[config.mk]
export PLATFORM = ihp-sg13g2
export DESIGN_NAME = metronome_tempo_ctrl_flat
export DESIGN_NICKNAME = d
export VERILOG_FILES = /design/src/rtl/metronome_tempo_ctrl_pkg.sv /design/src/rtl/metronome_tempo_ctrl_if.sv /design/src/rtl/metronome_tempo_ctrl_button_conditioner.sv /design/src/rtl/metronome_tempo_ctrl.sv /design/src/flat_wrapper.sv
export SDC_FILE = /design/constraint.sdc
export NUM_CORES = 1
export LEC_CHECK = 0
export BUFFER_PORTS_ARGS = -buffer_cell sg13g2_buf_2
export CORE_MARGIN = 20
export CORE_UTILIZATION = 55
export CTS_CLUSTER_DIAMETER = 120
export CTS_CLUSTER_SIZE = 5
export DETAILED_ROUTE_END_ITERATION = 12
export HOLD_SLACK_MARGIN = 0.08
export PLACE_DENSITY_LB_ADDON = 0.1
export SLEW_MARGIN = 20
export SYNTH_ARGS = -nofsm -noshare
export SYNTH_HDL_FRONTEND = slang
export SYNTH_SLANG_ARGS = --single-unit
[constraint.sdc]
create_clock -name sys_clk -period 1.5 [get_ports sys_clk]
set_clock_uncertainty 0.05 [all_clocks]
set_input_delay 0 -clock sys_clk [delete_from_list [all_inputs] [get_ports sys_clk]]
set_output_delay 0 -clock sys_clk [all_outputs]
set_load 0.03 [all_outputs]
[src/rtl/metronome_tempo_ctrl_pkg.sv]
// Shared constants and the bpm -> beat-period helper for the metronome tempo front end.
package metronome_pkg;

    localparam int BPM_BASE = 60;
    localparam int BPM_STEP = 10;
    localparam int SPEED_W  = 4;
    localparam int TICKS_W  = 26;

    // Beat period in clock cycles, floor(freq*60/bpm); only ever evaluated at elaboration.
    function automatic logic [TICKS_W-1:0] bpm_to_ticks(input longint unsigned freq,
                                                        input longint unsigned bpm);
        longint unsigned t;
        t = (freq * 64'd60) / bpm;
        return t[TICKS_W-1:0];
    endfunction

endpackage

[src/rtl/metronome_tempo_ctrl_if.sv]
// Button inputs and tempo outputs of the metronome front end.
interface metronome_tempo_ctrl_if;
    import metronome_pkg::*;

    logic                 button_a_n;
    logic                 button_b_n;
    logic                 button_a_state;
    logic                 button_b_state;
    logic                 button_a_pressed;
    logic                 button_b_pressed;
    logic [SPEED_W-1:0]   speed;
    logic [7:0]           bpm;
    logic [TICKS_W-1:0]   bpm_ticks;

    // Buttons are plain levels and outputs are free-running status; no handshake is involved.
    modport master (
        output button_a_n, button_b_n,
        input  button_a_state, button_b_state, button_a_pressed, button_b_pressed,
        input  speed, bpm, bpm_ticks
    );

    modport slave (
        input  button_a_n, button_b_n,
        output button_a_state, button_b_state, button_a_pressed, button_b_pressed,
        output speed, bpm, bpm_ticks
    );

endinterface

[src/rtl/metronome_tempo_ctrl_button_conditioner.sv]
// One active-low raw button: 2-flop synchroniser, debounce counter, press pulse.
module button_conditioner #(
    parameter int unsigned DEBOUNCE_CYCLES = 240_000
) (
    input  logic sys_clk,
    input  logic sys_rst_n,
    input  logic button_n_i,
    output logic state_o,
    output logic pressed_o
);

    localparam int CNT_W = $clog2(DEBOUNCE_CYCLES + 1);

    logic             sync1_q, sync2_q;
    logic             state_q, state_d;
    logic             pressed_q, pressed_d;
    logic [CNT_W-1:0] cnt_q, cnt_d;

    // The counter runs only while the synced level disagrees with the accepted state.
    always_comb begin
        state_d   = state_q;
        pressed_d = 1'b0;
        cnt_d     = '0;
        if (sync2_q != state_q) begin
            if (cnt_q == CNT_W'(DEBOUNCE_CYCLES)) begin
                state_d   = ~state_q;
                pressed_d = ~state_q;
            end else begin
                cnt_d = cnt_q + 1'b1;
            end
        end
    end

    always_ff @(posedge sys_clk) begin
        if (!sys_rst_n) begin
            sync1_q   <= 1'b0;
            sync2_q   <= 1'b0;
            state_q   <= 1'b0;
            pressed_q <= 1'b0;
            cnt_q     <= '0;
        end else begin
            sync1_q   <= ~button_n_i;
            sync2_q   <= sync1_q;
            state_q   <= state_d;
            pressed_q <= pressed_d;
            cnt_q     <= cnt_d;
        end
    end

    assign state_o   = state_q;
    assign pressed_o = pressed_q;

endmodule

[src/rtl/metronome_tempo_ctrl.sv]
// Tempo front end: two conditioned buttons step a 4-bit tempo index mapped to bpm and beat period.
module metronome_tempo_ctrl
    import metronome_pkg::*;
#(
    parameter int unsigned       FREQ            = 24_000_000,
    parameter int unsigned       DEBOUNCE_CYCLES = 240_000,
    parameter logic [SPEED_W-1:0] SPEED_INIT     = 4'd1
) (
    input  logic                  sys_clk,
    input  logic                  sys_rst_n,
    metronome_tempo_ctrl_if.slave bus
);

    logic                 a_pressed, b_pressed;
    logic [SPEED_W-1:0]   speed_q, speed_d;
    logic [TICKS_W-1:0]   ticks_lut [1 << SPEED_W];

    button_conditioner #(.DEBOUNCE_CYCLES(DEBOUNCE_CYCLES)) u_cond_a (
        .sys_clk   (sys_clk),
        .sys_rst_n (sys_rst_n),
        .button_n_i(bus.button_a_n),
        .state_o   (bus.button_a_state),
        .pressed_o (a_pressed)
    );

    button_conditioner #(.DEBOUNCE_CYCLES(DEBOUNCE_CYCLES)) u_cond_b (
        .sys_clk   (sys_clk),
        .sys_rst_n (sys_rst_n),
        .button_n_i(bus.button_b_n),
        .state_o   (bus.button_b_state),
        .pressed_o (b_pressed)
    );

    // A wins a same-cycle collision; the index wraps modulo 16 in both directions.
    always_comb begin
        speed_d = speed_q;
        if (a_pressed) begin
            speed_d = speed_q - 1'b1;
        end else if (b_pressed) begin
            speed_d = speed_q + 1'b1;
        end
    end

    always_ff @(posedge sys_clk) begin
        if (!sys_rst_n) begin
            speed_q <= SPEED_INIT;
        end else begin
            speed_q <= speed_d;
        end
    end

    for (genvar g = 0; g < (1 << SPEED_W); g++) begin : g_lut
        assign ticks_lut[g] = bpm_to_ticks(64'(FREQ), 64'(BPM_BASE + BPM_STEP * g));
    end

    assign bus.button_a_pressed = a_pressed;
    assign bus.button_b_pressed = b_pressed;
    assign bus.speed            = speed_q;
    assign bus.bpm              = 8'(BPM_BASE) + 8'(BPM_STEP) * 8'(speed_q);
    assign bus.bpm_ticks        = ticks_lut[speed_q];

endmodule

[src/flat_wrapper.sv]
// flat-port wrapper written by rule: the top's interface ports become plain ports
module metronome_tempo_ctrl_flat import metronome_pkg::*;
#(
    parameter int unsigned       FREQ            = 24_000_000,
    parameter int unsigned       DEBOUNCE_CYCLES = 240_000,
    parameter logic [SPEED_W-1:0] SPEED_INIT     = 4'd1
)
  (sys_clk, sys_rst_n, bus_button_a_n, bus_button_b_n, bus_button_a_state, bus_button_b_state, bus_button_a_pressed, bus_button_b_pressed, bus_speed, bus_bpm, bus_bpm_ticks);
  metronome_tempo_ctrl_if bus_i ();
  input  logic sys_clk;
  input  logic sys_rst_n;
  input wire logic [$bits(bus_i.button_a_n)-1:0] bus_button_a_n;
  input wire logic [$bits(bus_i.button_b_n)-1:0] bus_button_b_n;
  output wire logic [$bits(bus_i.button_a_state)-1:0] bus_button_a_state;
  output wire logic [$bits(bus_i.button_b_state)-1:0] bus_button_b_state;
  output wire logic [$bits(bus_i.button_a_pressed)-1:0] bus_button_a_pressed;
  output wire logic [$bits(bus_i.button_b_pressed)-1:0] bus_button_b_pressed;
  output wire logic [$bits(bus_i.speed)-1:0] bus_speed;
  output wire logic [$bits(bus_i.bpm)-1:0] bus_bpm;
  output wire logic [$bits(bus_i.bpm_ticks)-1:0] bus_bpm_ticks;
  assign bus_i.button_a_n = bus_button_a_n;
  assign bus_i.button_b_n = bus_button_b_n;
  assign bus_button_a_state = bus_i.button_a_state;
  assign bus_button_b_state = bus_i.button_b_state;
  assign bus_button_a_pressed = bus_i.button_a_pressed;
  assign bus_button_b_pressed = bus_i.button_b_pressed;
  assign bus_speed = bus_i.speed;
  assign bus_bpm = bus_i.bpm;
  assign bus_bpm_ticks = bus_i.bpm_ticks;
  metronome_tempo_ctrl #(.FREQ(FREQ), .DEBOUNCE_CYCLES(DEBOUNCE_CYCLES), .SPEED_INIT(SPEED_INIT)) u_core (.sys_clk(sys_clk), .sys_rst_n(sys_rst_n), .bus(bus_i));
endmodule
# Word-level counts from Yosys, hierarchy flattened
# Memory sizes are Yosys's and may differ from the RTL's.
# Index checks and enable logic that the tools add are counted.
# totals
ff_bits,48
mem_bits_ro,416
input_bits,4
out_inout_bits,42
wordCells,42
n_memories,1
# classes
add_sub_neg,5
multipliers,1
n_lt_le_gt_ge,1
eq_ne,4
mux,4
bitwise,8
reduce_logical,7
# mem_list
name,depth,word_bits,rd,rd_ports_with_merged_regs,write_ports,line_no,source
(no name shown),16,26,1,0,0,metronome_tempo_ctrl.sv:60,assign bus.bpm_ticks = ticks_lut[speed_q];
# op_table
cell,n
26-bit 2-to-1 mux,2
"18-bit by 1-bit adder with 18-bit output, second input constant",2
"18-bit == test, second input constant",2
"6-bit by 8-bit adder with 8-bit output, first input constant",1
4-bit 2-to-1 mux,2
"3-bit by 4-bit multiplier with 7-bit output, first input constant",1
1-bit NOT,7
3-bit AND reduction,2
3-bit OR reduction,2
"5-bit >= comparator, second input constant",1
4-bit NOT with 5-bit output,1
"4-bit by 1-bit adder with 4-bit output, second input constant",1
2-bit AND reduction,2
"4-bit by 1-bit subtractor with 4-bit output, second input constant",1
1-bit inequality test,2
2-bit nonzero test,1

# Logic depth before layout (Yosys ltp)
# Gate-level depths: netlist (run 1).
# depth
depth_word,4
depth_mapped,7
ltp_nobuf,4

# Hierarchy
# A second synthesis (run 1) with hierarchy kept.
# hier_totals
hier_cells,347
area_unflattened_um2,5356.0
# by_module_without_submodules
module,n_inst,cells_each,area_per_inst_um2,seq_area_each_um2
button_conditioner,2,113,2012.2,1077.8
metronome_tempo_ctrl,1,121,1331.7,196.0

# Worst setup path before layout (run 1)
# OpenSTA, ideal clock, no wires.
# synth_timing
kind,register to output
from,"reg u_core.speed_q[3], in the netlist u_core.bus.speed[3]"
to,out bus_bpm_ticks[23]
t_arrival_ns,1.103
required_time_ns,1.450
setup_slack_ns,0.347
path_stages_with_launch,5
path_buffers,1
cell_sequence,dfrbpq_1 buf_1 nor2_1 nor2b_1 nor2_1
# synth_via
elab_chain_len,4
# synth_rtl
element,line_no,source
start: declaration,metronome_tempo_ctrl.sv:15,"logic [SPEED_W-1:0] speed_q, speed_d;"
start signal: assignment,metronome_tempo_ctrl.sv:48,speed_q <= speed_d;
4-bit NOT with 5-bit output (implied by the code),metronome_tempo_ctrl.sv:60,
memory read 16 x 26 bit,--,
26-bit 2-to-1 mux (implied by the code) (2 in a row),metronome_tempo_ctrl.sv:60,
end: declaration,flat_wrapper.sv:20,output wire logic [$bits(bus_i.bpm_ticks)-1:0] bus_bpm_ticks;
# Every way passes these cells. The select of a mux whose other input is x is not followed.

# Worst setup path in the final report (run 1)
# layout_timing
from,"reg u_core.speed_q[2], in the netlist u_core.bus.speed[2]"
to,out bus_bpm_ticks[23]
# The elaborated chain is that of the path after synthesis.

==> results of run 1 <==
[cell usage after synthesis, drive strengths merged, types with 3 or more instances]
cell | number | area share (%)
buf | 22 | 3.7
dfrbpq | 48 | 44
and4 | 6 | 1.6
a221oi | 3 | 0.81
and3 | 3 | 0.71
nand4 | 13 | 2.6
a21oi | 13 | 2.2
inv | 18 | 1.8
xor2 | 9 | 2.4
o21ai | 20 | 3.4
nor2 | 43 | 5.8
nand2 | 27 | 3.7
nor4 | 21 | 4.7
nand2b | 5 | 0.85
nor3 | 27 | 4.6
nand3 | 10 | 1.7
xnor2 | 31 | 8.4
a22oi | 5 | 1.0
and2 | 14 | 2.4
nor2b | 6 | 1.0
[sequential cells by signal, indices dropped and copies added (netlist names)]
name,count
u_core.u_cond_b.state_o,1
u_core.u_cond_b.sync1_q,1
u_core.u_cond_a.sync1_q,1
u_core.u_cond_b.pressed_o,1
u_core.u_cond_a.cnt_q,18
u_core.u_cond_a.pressed_o,1
u_core.u_cond_a.state_o,1
u_core.u_cond_b.sync2_q,1
u_core.u_cond_a.sync2_q,1
u_core.bus.speed,4
u_core.u_cond_b.cnt_q,18
[cell families after synthesis]
family | synth area share (%)
AOI/OAI and AO/OA | 7.898
DFF | 43.95
muxes | 0.6782
xor gates and xnor gates | 10.85
other | 0.2713
and+or+nand+nor | 30.79
buffers and inverters | 5.561
[area by class of cell]
class	count	share of cell area, %
multi-input combinational	265	42.87
sequential	48	37.51
timing repair buffer	73	10.19
tie	50	5.789
clock buffer	9	2.084
inverter	18	1.563
[metal layers]
layer	part of all wire, %	vias up
Metal2	55	1236
Metal3	42	69
Metal1	-	1431
Metal4	3.1	0
Metal5	0	-
[critical path: stages, from the launching register on]
cell and delay (ns):
dfrbpq_1 0.25, buf_1 0.17, buf_1 0.15, nor2_1 0.17
nor2b_1 0.16, nor2_1 0.06, buf_2 0.12
[worst paths after layout]
path                                        start                                   end  slack [ns]
min                                bus_button_b_n    u_core.u_cond_b.sync1_q$_SDFF_PN0_        0.19
max reg2reg  u_core.u_cond_b.cnt_q[15]$_SDFF_PP0_  u_core.u_cond_b.cnt_q[16]$_SDFF_PP0_        0.15
max              u_core.bus.speed[2]$_SDFFE_PN0P_                     bus_bpm_ticks[23]        0.15
min reg2reg    u_core.u_cond_b.sync1_q$_SDFF_PN0_    u_core.u_cond_b.sync2_q$_SDFF_PN0_        0.21
[placed cells by master (no fill, tap or decap), types with 3 or more instances in the layout]
master / instances
a21oi_1: 13
a221oi_1: 3
a22oi_1: 5
and2_1: 14
and3_1: 3
and4_1: 6
buf_1: 25
buf_2: 45
buf_4: 9
dfrbpq_1: 48
dlygate4sd3_1: 3
inv_1: 18
nand2_1: 27
nand2b_1: 5
nand3_1: 10
nand4_1: 13
nor2_1: 43
nor2b_1: 6
nor3_1: 27
nor4_1: 19
o21ai_1: 20
tiehi: 48
xnor2_1: 31
xor2_1: 9
[stage by stage]
step | total power, mW | cell area [um2] | utilization, % | cells | hold slack [ns]
floorplan | 1.780 | 5699 | - | 403 | 0.002779
global placement | 1.786 | 6089 | 65.48 | 451 | 0.06039
detailed placement | 1.787 | 6089 | 65.48 | 451 | 0.06247
CTS | 2.272 | 6269 | 67.41 | 463 | 0.1802
global route | 2.318 | 6269 | 67.41 | 463 | 0.1810
finish | 2.253 | 6269 | 67.41 | 463 | 0.1897
[report_power, final]
group / switching (mW) / internal [mW]
Clock: 0.261 / 0.220
Sequential: 0.00261 / 1.73
Combinational: 0.0287 / 0.0116
Total: 0.292 / 1.96
[timing repair]
item,in CTS,in global routing
hold buffers,3,0
endpoints found under the hold margin,10,0
setup endpoints to repair,0,0
==> flow_metrics.tcl, run 1 <==
set metrics [dict create \
    synth.cell_area_um2 5351 \
    use_metal2_pct 19.54 \
    fin_setup_tns_ns 0 \
    grt.busiest_layer "Metal2" \
    p_per_area_nw_per_um2 359.4 \
    drc_errors 0 \
    hp-class "in -> reg" \
    crit_path_max_fanout 8 \
    regArea_um2 2351 \
    route.detailed.wl_per_inst_um 21.30 \
    worst_pin_slew_ns 0.2777 \
    postCtsSetupRepairBufs 0 \
    hold_depth 3 \
    num_antenna_cells 0 \
    cp-start-kind "flip-flop" \
    synth_flop_cell "dfrbpq_1" \
    status "complete, no violations" \
    drive_gt1_share_pct 12.10 \
    period_share_pct 90.05 \
    fin_crit_ns 1.351 \
    maxSlewViolCount 0 \
    num_rows 25 \
    metal3WireLength_um 4101 \
    seq_area_frac_synth_pct 43.95 \
    drv_fanout 0 \
    postRouteAntennaNets 0 \
    crit_type "reg -> out" \
    leakage_nw 208.0 \
    drt_iter0_drc 222 \
    grt_pass1_wl_um 16330 \
    initial_core_util_pct 57.54 \
    post-place-ws_ns 0.1712 \
    clock_path_buffers 2 \
    synth-warning-count 1 \
    rsz0062_at_grt "no" \
    totalWireLength_um 9861 \
    ff2ff_path_depth 5 \
    setup_viol 0 \
    layout-area-overhead-vs-synth_pct 17.16 \
    taps 0 \
    firstDrtPassIters 4 \
    wirelength_metal2_um 5454 \
    cts-root-buf "buf_4" \
    cp-end-kind "output port" \
    worstPathRequired_ns 1.45 \
    via_per_inst 5.909 \
    fin_ws_ns 0.1493 \
    vias 2736 \
    port_buffers 43 \
    cp.arrival_ns 1.30 \
    vdd_drop_max_uv 4664 \
    gp_congestion 0.5163 \
    nets 469 \
    grt_util_metal4_pct 0 \
    clock-sinks 48 \
    overflow 0 \
    cts_made_buffers 9 \
    fp.dieW_um 138.6 \
    wl_metal4_um 306 \
    core_um2 9299 \
    synth_cell_types 31 \
    cts_tree "done" \
    avgSynthCellArea_um2 15.07 \
    grt.metal3_usage_pct 10.52 \
    grt_antenna_before_repair 0 \
    hold_viol 0 \
    synth_seq_cells 48 \
    grt_start_max_net_pins 9 \
    grt_pass1_vias 2685 \
    netlist_instances 355 \
    die_y_um 138.6 \
    cts_max_level 3 \
    post_cts_resized 0 \
    dieArea_um2 19220 \
    cap_violations 0 \
    pin_count 46 \
    clk_latency_ns 0.23 \
    clkTransAtPathRegs_ns 0.04 \
    dp_hpwl_um 7738 \
    globalRouteTotalUtil_pct 7.231 \
    nFillCells 496 \
    fmax_ghz 0.7403 \
    maxSlewHeadroom_pct 88.92 \
    multi_input_area_um2 2687 \
]
(Power assumes the default switching activity.)
==> run 2, diff against run 1 <==
==> constraint.sdc (replaced) <==
create_clock -name sys_clk -period 1.8 [get_ports sys_clk]
set_clock_uncertainty 0.05 [all_clocks]
set_input_delay 0 -clock sys_clk [delete_from_list [all_inputs] [get_ports sys_clk]]
set_output_delay 0 -clock sys_clk [all_outputs]
set_load 0.03 [all_outputs]
==> run 2 against run 1 <==
Net effect: via count decreased by 3.9%; first-iteration DRC count decreased by 27%; design area decreased by 0.41%; hold slack got worse by 0.0020 ns; utilization decreased by 0.27 points; highest routed layer unchanged; global-route usage decreased by 0.55 points; register-to-register slack improved by 0.28 ns.
==> flow_metrics.tcl, run 2 (synthesis results as in run 1) <==
set metrics [dict create \
    drv_fanout 0 \
    hp-class "in -> reg" \
    clkTransAtPathRegs_ns 0.04 \
    drive_gt1_share_pct 11.74 \
    port_buffers 43 \
    critPathTopFamily "simple AND/OR/NAND/NOR gates" \
    multi_input_area_um2 2687 \
    overflow 0 \
    fin_hold_ws_ns 0.1877 \
    clock_path_buffers 2 \
    period_share_pct 76.29 \
    p_per_area_nw_per_um2 300.8 \
    cts_max_level 3 \
    dpl_cell_area_um2 6064 \
    leakage_nw 213.1 \
    grt_antenna_before_repair 0 \
    slowest_delay_ns 0.28 \
    route.detailed.wl_per_inst_um 20.07 \
    cp-start-kind "flip-flop" \
    cts_tree "done" \
    postRouteAntennaNets 0 \
    reg2reg_from "u_core.u_cond_b.cnt_q[15]$_SDFF_PP0_" \
    layout-area-overhead-vs-synth_pct 16.68 \
    fp.dieW_um 138.6 \
    grt_pass1_vias 2508 \
    ff2ff_path_depth 5 \
    die_y_um 138.6 \
    hold_viol 0 \
    cp.arrival_ns 1.44 \
    cp_slowest_cell "and4_1" \
    crit_chain "nand4_1 -> nor3_1 -> and4_1 -> buf_1 -> mux2_1" \
    initial_core_util_pct 57.54 \
    taps 0 \
    grt_pass1_wl_um 15030 \
    whs_endpoint "u_core.u_cond_b.sync1_q$_SDFF_PN0_" \
    drc_errors 0 \
    hold_depth 3 \
    fin_ws_ns 0.4269 \
    post-place-ws_ns 0.4637 \
    gp_congestion 0.5138 \
    worstPathRequired_ns 1.87 \
    nFillCells 484 \
    crit_buf_inv 1 \
    vdd_drop_max_uv 9288 \
    fin_crit_ns 1.373 \
    dp_hpwl_um 7207 \
    postCtsSetupRepairBufs 0 \
    grt_start_max_net_pins 9 \
    stdcell_area_um2 6243 \
    placedCellCount 448 \
    firstDrtPassIters 4 \
    totalWireLength_um 9230 \
    globalRouteTotalUtil_pct 6.678 \
    rsz0062_at_grt "no" \
    cts_made_buffers 9 \
    fmax_ghz 0.7283 \
    crit_path_max_fanout 8 \
    cp-end-kind "flip-flop" \
    status "complete, no violations" \
    timing.rr.end "u_core.u_cond_b.state_o$_SDFFE_PN0P_" \
    core_um2 9299 \
    hp-start "bus_button_b_n" \
    fin_cells 460 \
    nets 466 \
    via_per_inst 5.717 \
    cts-root-buf "buf_4" \
    setup_viol 0 \
    regArea_um2 2351 \
    cap_violations 0 \
    clock-sinks 48 \
    clk_latency_ns 0.23 \
    maxSlewHeadroom_pct 87.70 \
    drt_iter0_drc 163 \
    final_cell_mix "dfrbpq_1, tiehi, nor2_1, buf_2, xnor2_1" \
    crit_type "reg -> reg" \
    vias 2630 \
    worst_pin_slew_ns 0.3085 \
    num_antenna_cells 0 \
    r2r_slack_ns 0.43 \
    maxSlewViolCount 0 \
    dieArea_um2 19220 \
    fin_setup_tns_ns 0 \
    num_rows 25 \
    pin_count 46 \
]
[run 2: cell count changes in the layout (fill, tap and decap cells not counted), sizes merged]
cell,previous run,this run
buf,79,76
[run 2: what timing repair did]
| action | CTS | global route |
|---|---|---|
| hold buffers | 3 | 0 |
| setup endpoints to repair | 0 | 0 |
| resized for setup | 0 | 0 |
| endpoints found under the hold margin | 11 | 0 |
[run 2: final cells by class]
class	instances	area share, %
multi-input combinational	265	43.04
sequential	48	37.66
timing repair buffer	70	9.823
tie	50	5.812
clock buffer	9	2.092
inverter	18	1.569
[run 2: how the worst max path moves through the flow]
stage / from / depth (start not counted) / slack, ns / end
after global placement: u_core.u_cond_b.cnt_q[15]$_SDFF_PP0_ / 5 / 0.47 / u_core.u_cond_b.state_o$_SDFFE_PN0P_
after global routing: u_core.bus.speed[2]$_SDFFE_PN0P_ / 6 / 0.28 / bus_bpm_ticks[11]
after CTS: u_core.bus.speed[2]$_SDFFE_PN0P_ / 6 / 0.44 / bus_bpm_ticks[11]
final: u_core.u_cond_b.cnt_q[15]$_SDFF_PP0_ / 5 / 0.43 / u_core.u_cond_b.state_o$_SDFFE_PN0P_
after detailed placement: u_core.u_cond_b.cnt_q[15]$_SDFF_PP0_ / 5 / 0.46 / u_core.u_cond_b.state_o$_SDFFE_PN0P_
after floorplan: u_core.bus.speed[3]$_SDFFE_PN0P_ / 4 / 0.65 / bus_bpm_ticks[23]
[run 2: tightest hold or removal path, cell delays in order]
cell and delay (ns):
dlygate4sd3_1 0.34, buf_2 0.07, nor2b_1 0.02
[run 2: metrics by stage]
stage | power (mW) | utilization (%)
global route | 1.930 | 67.14
detailed placement | 1.489 | 65.21
finish | 1.878 | 67.14
global placement | 1.488 | 65.21
floorplan | 1.484 | -
CTS | 1.897 | 67.14
[run 2: power breakdown]
part           internal [mW]  switching, mW  total [mW]
logic                0.00978         0.0224      0.0323
clock network          0.184          0.219       0.403
registers               1.44        0.00258        1.44
[run 2: routing by layer]
metal / GRT usage, % / wire, um / vias to the layer above
Metal1: - / - / 1421
Metal2: 17.08 / 5051 / 1154
Metal3: 10.45 / 3954 / 55
Metal4: 0 / 224 / 0
Metal5: 0 / 0 / -
==> run 3, diff against run 2 <==
==> constraint.sdc (replaced) <==
create_clock -name sys_clk -period 1.3 [get_ports sys_clk]
set_clock_uncertainty 0.05 [all_clocks]
set_input_delay 0 -clock sys_clk [delete_from_list [all_inputs] [get_ports sys_clk]]
set_output_delay 0 -clock sys_clk [all_outputs]
set_load 0.03 [all_outputs]
==> run 3 against run 2 <==
Net effect: hold slack gained 0.034 ns; non-clock buffer count rose by 27; power rose by 38%; register-to-register slack lost 0.34 ns; setup slack lost 0.34 ns; clock power grew 36%; first-iteration DRC count is 4.9% lower; clock-buffer cell count did not move; critical path depth is the same; flip-flop and latch count unchanged; combinational power is 54% higher; die area is the same; largest cell class unchanged; largest power group unchanged.
==> flow_metrics.tcl, run 3 (synthesis results as in run 1) <==
set metrics [dict create \
    status "complete, no violations" \
    crit_type "reg -> out" \
    layout-area-overhead-vs-synth_pct 22.04 \
    dieArea_um2 19220 \
    maxSlewHeadroom_pct 89.13 \
    worst_pin_slew_ns 0.2726 \
    slowest_delay_ns 0.26 \
    crit_chain "buf_2 -> nor2_1 -> nand2_1 -> a21oi_1 -> buf_2" \
    nFillCells 488 \
    worstPathRequired_ns 1.25 \
    cts_made_buffers 9 \
    via_per_inst 5.690 \
    post-place-ws_ns 0.0009980 \
    overflow 0 \
    clkTransAtPathRegs_ns 0.04 \
    power_frac_comb_pct 1.9 \
    firstDrtPassIters 4 \
    dp_hpwl_um 7716 \
    critPathTopFamily "buffers and inverters" \
    cts-root-buf "buf_4" \
    vias 2771 \
    grt_pass1_vias 2668 \
    port_buffers 43 \
    final_cell_mix "buf_2, tiehi, dfrbpq_1, nor2_1, buf_1" \
    postRouteAntennaNets 0 \
    p_total_mw 2.597 \
    swShare_pct 12.72 \
    final_common_cell "buf_2" \
    drive_gt1_share_pct 15.40 \
    route.detailed.wl_per_inst_um 20.32 \
    cts_tree "done" \
    gp_congestion 0.5174 \
    clkPwrFrac_pct 21.1 \
    power_frac_seq_pct 76.9 \
    crit_path_max_fanout 8 \
    num_rows 25 \
    nets 493 \
    cts_max_level 3 \
    maxSlewViolCount 0 \
    fp.dieW_um 138.6 \
    switchingPower_mw 0.3302 \
    hp-class "reg -> reg" \
    cp.arrival_ns 1.17 \
    drc_errors 0 \
    taps 0 \
    period_share_pct 93.55 \
    regArea_um2 2357 \
    r2r_slack_ns 0.09 \
    clk_latency_ns 0.23 \
    hold_viol 0 \
    initial_core_util_pct 57.54 \
    globalRouteTotalUtil_pct 7.121 \
    setup_viol 0 \
    fmax_ghz 0.8223 \
    crit_buf_inv 2 \
    cap_violations 0 \
    grt_start_max_net_pins 9 \
    vdd_drop_max_uv 4615 \
    cp_slowest_cell "dfrbpq_1" \
    p_per_area_nw_per_um2 397.7 \
    cpMostUsedCell "buf_2" \
    num_antenna_cells 0 \
    stdcell_area_um2 6530 \
    pin_count 46 \
    p_int_mw 2.266 \
    multi_input_area_um2 2720 \
    drt_iter0_drc 155 \
    clock-sinks 48 \
    cp-start-kind "flip-flop" \
    clock_path_buffers 2 \
    totalWireLength_um 9898 \
    dpl_cell_area_um2 6227 \
    grt_pass1_wl_um 16030 \
    cp-end-kind "output port" \
    fin_ws_ns 0.08383 \
    fin_crit_ns 1.216 \
    core_um2 9299 \
    drv_fanout 0 \
    grt_antenna_before_repair 0 \
    die_y_um 138.6 \
    leakage_nw 194.7 \
]
==> run 3: path summary, 6_finish.rpt <==
path	endpoint	depth (start not counted)	startpoint
setup / recovery	bus_bpm_ticks[5]	5	u_core.bus.speed[3]$_SDFFE_PN0P_
setup reg to reg	u_core.u_cond_a.cnt_q[13]$_SDFF_PP0_	5	u_core.u_cond_a.cnt_q[6]$_SDFF_PP0_
hold / removal	u_core.u_cond_a.sync2_q$_SDFF_PN0_	1	u_core.u_cond_a.sync1_q$_SDFF_PN0_
hold reg to reg	u_core.u_cond_a.sync2_q$_SDFF_PN0_	1	u_core.u_cond_a.sync1_q$_SDFF_PN0_
==> run 3: metal layers <==
layer	vias to the layer above	wire, um	global-route usage, %
Metal4	0	455	0.1449
Metal5	-	0	0
Metal1	1479	-	-
Metal3	90	4066	10.34
Metal2	1202	5376	19.13
==> run 3: repair_timing <==
action	in CTS	in global routing
pin swaps	1	5
endpoints found under the setup margin	2	47
hold buffers	5	0
gates resized for setup	1	18
hold endpoints to repair	8	0
setup buffers	1	4
==> run 3: area by class of cell <==
type	count	share of cell area [%]
Clock buffer	9	2.001
Multi-Input combinational cell	265	41.65
Inverter	18	1.528
Tie cell	50	5.557
Sequential cell	48	36.09
Timing Repair Buffer	97	13.17
==> run 3: worst reg2reg max path: cells and delay by family, from the launching register on <==
kind,cells,stage delay [ns]
simple gates,3,0.50
xor+xnor,1,0.13
flops,1,0.23
buf+inv,1,0.18
==> run 3: through the flow <==
step                hold slack (ns)  setup TNS, ns  utilization [%]  cells
finish                       0.2216              0            70.22    487
global route                 0.2421       -0.01503            70.22    487
CTS                          0.2254              0            69.37    483
detailed placement          0.06243              0            66.97    468
global placement            0.06095              0            66.97    468
floorplan                  0.002779              0                -    403
==> run 3: power groups by stage <==
stage / clock network, mW / registers, mW / logic, mW
final: 0.549 / 2.00 / 0.0499
after CTS: 0.576 / 2.00 / 0.0469
after global routing: 0.625 / 1.99 / 0.0576
after global placement: 0 / 2.02 / 0.0379
after floorplan: 0 / 2.02 / 0.0314
after detailed placement: 0 / 2.02 / 0.0380
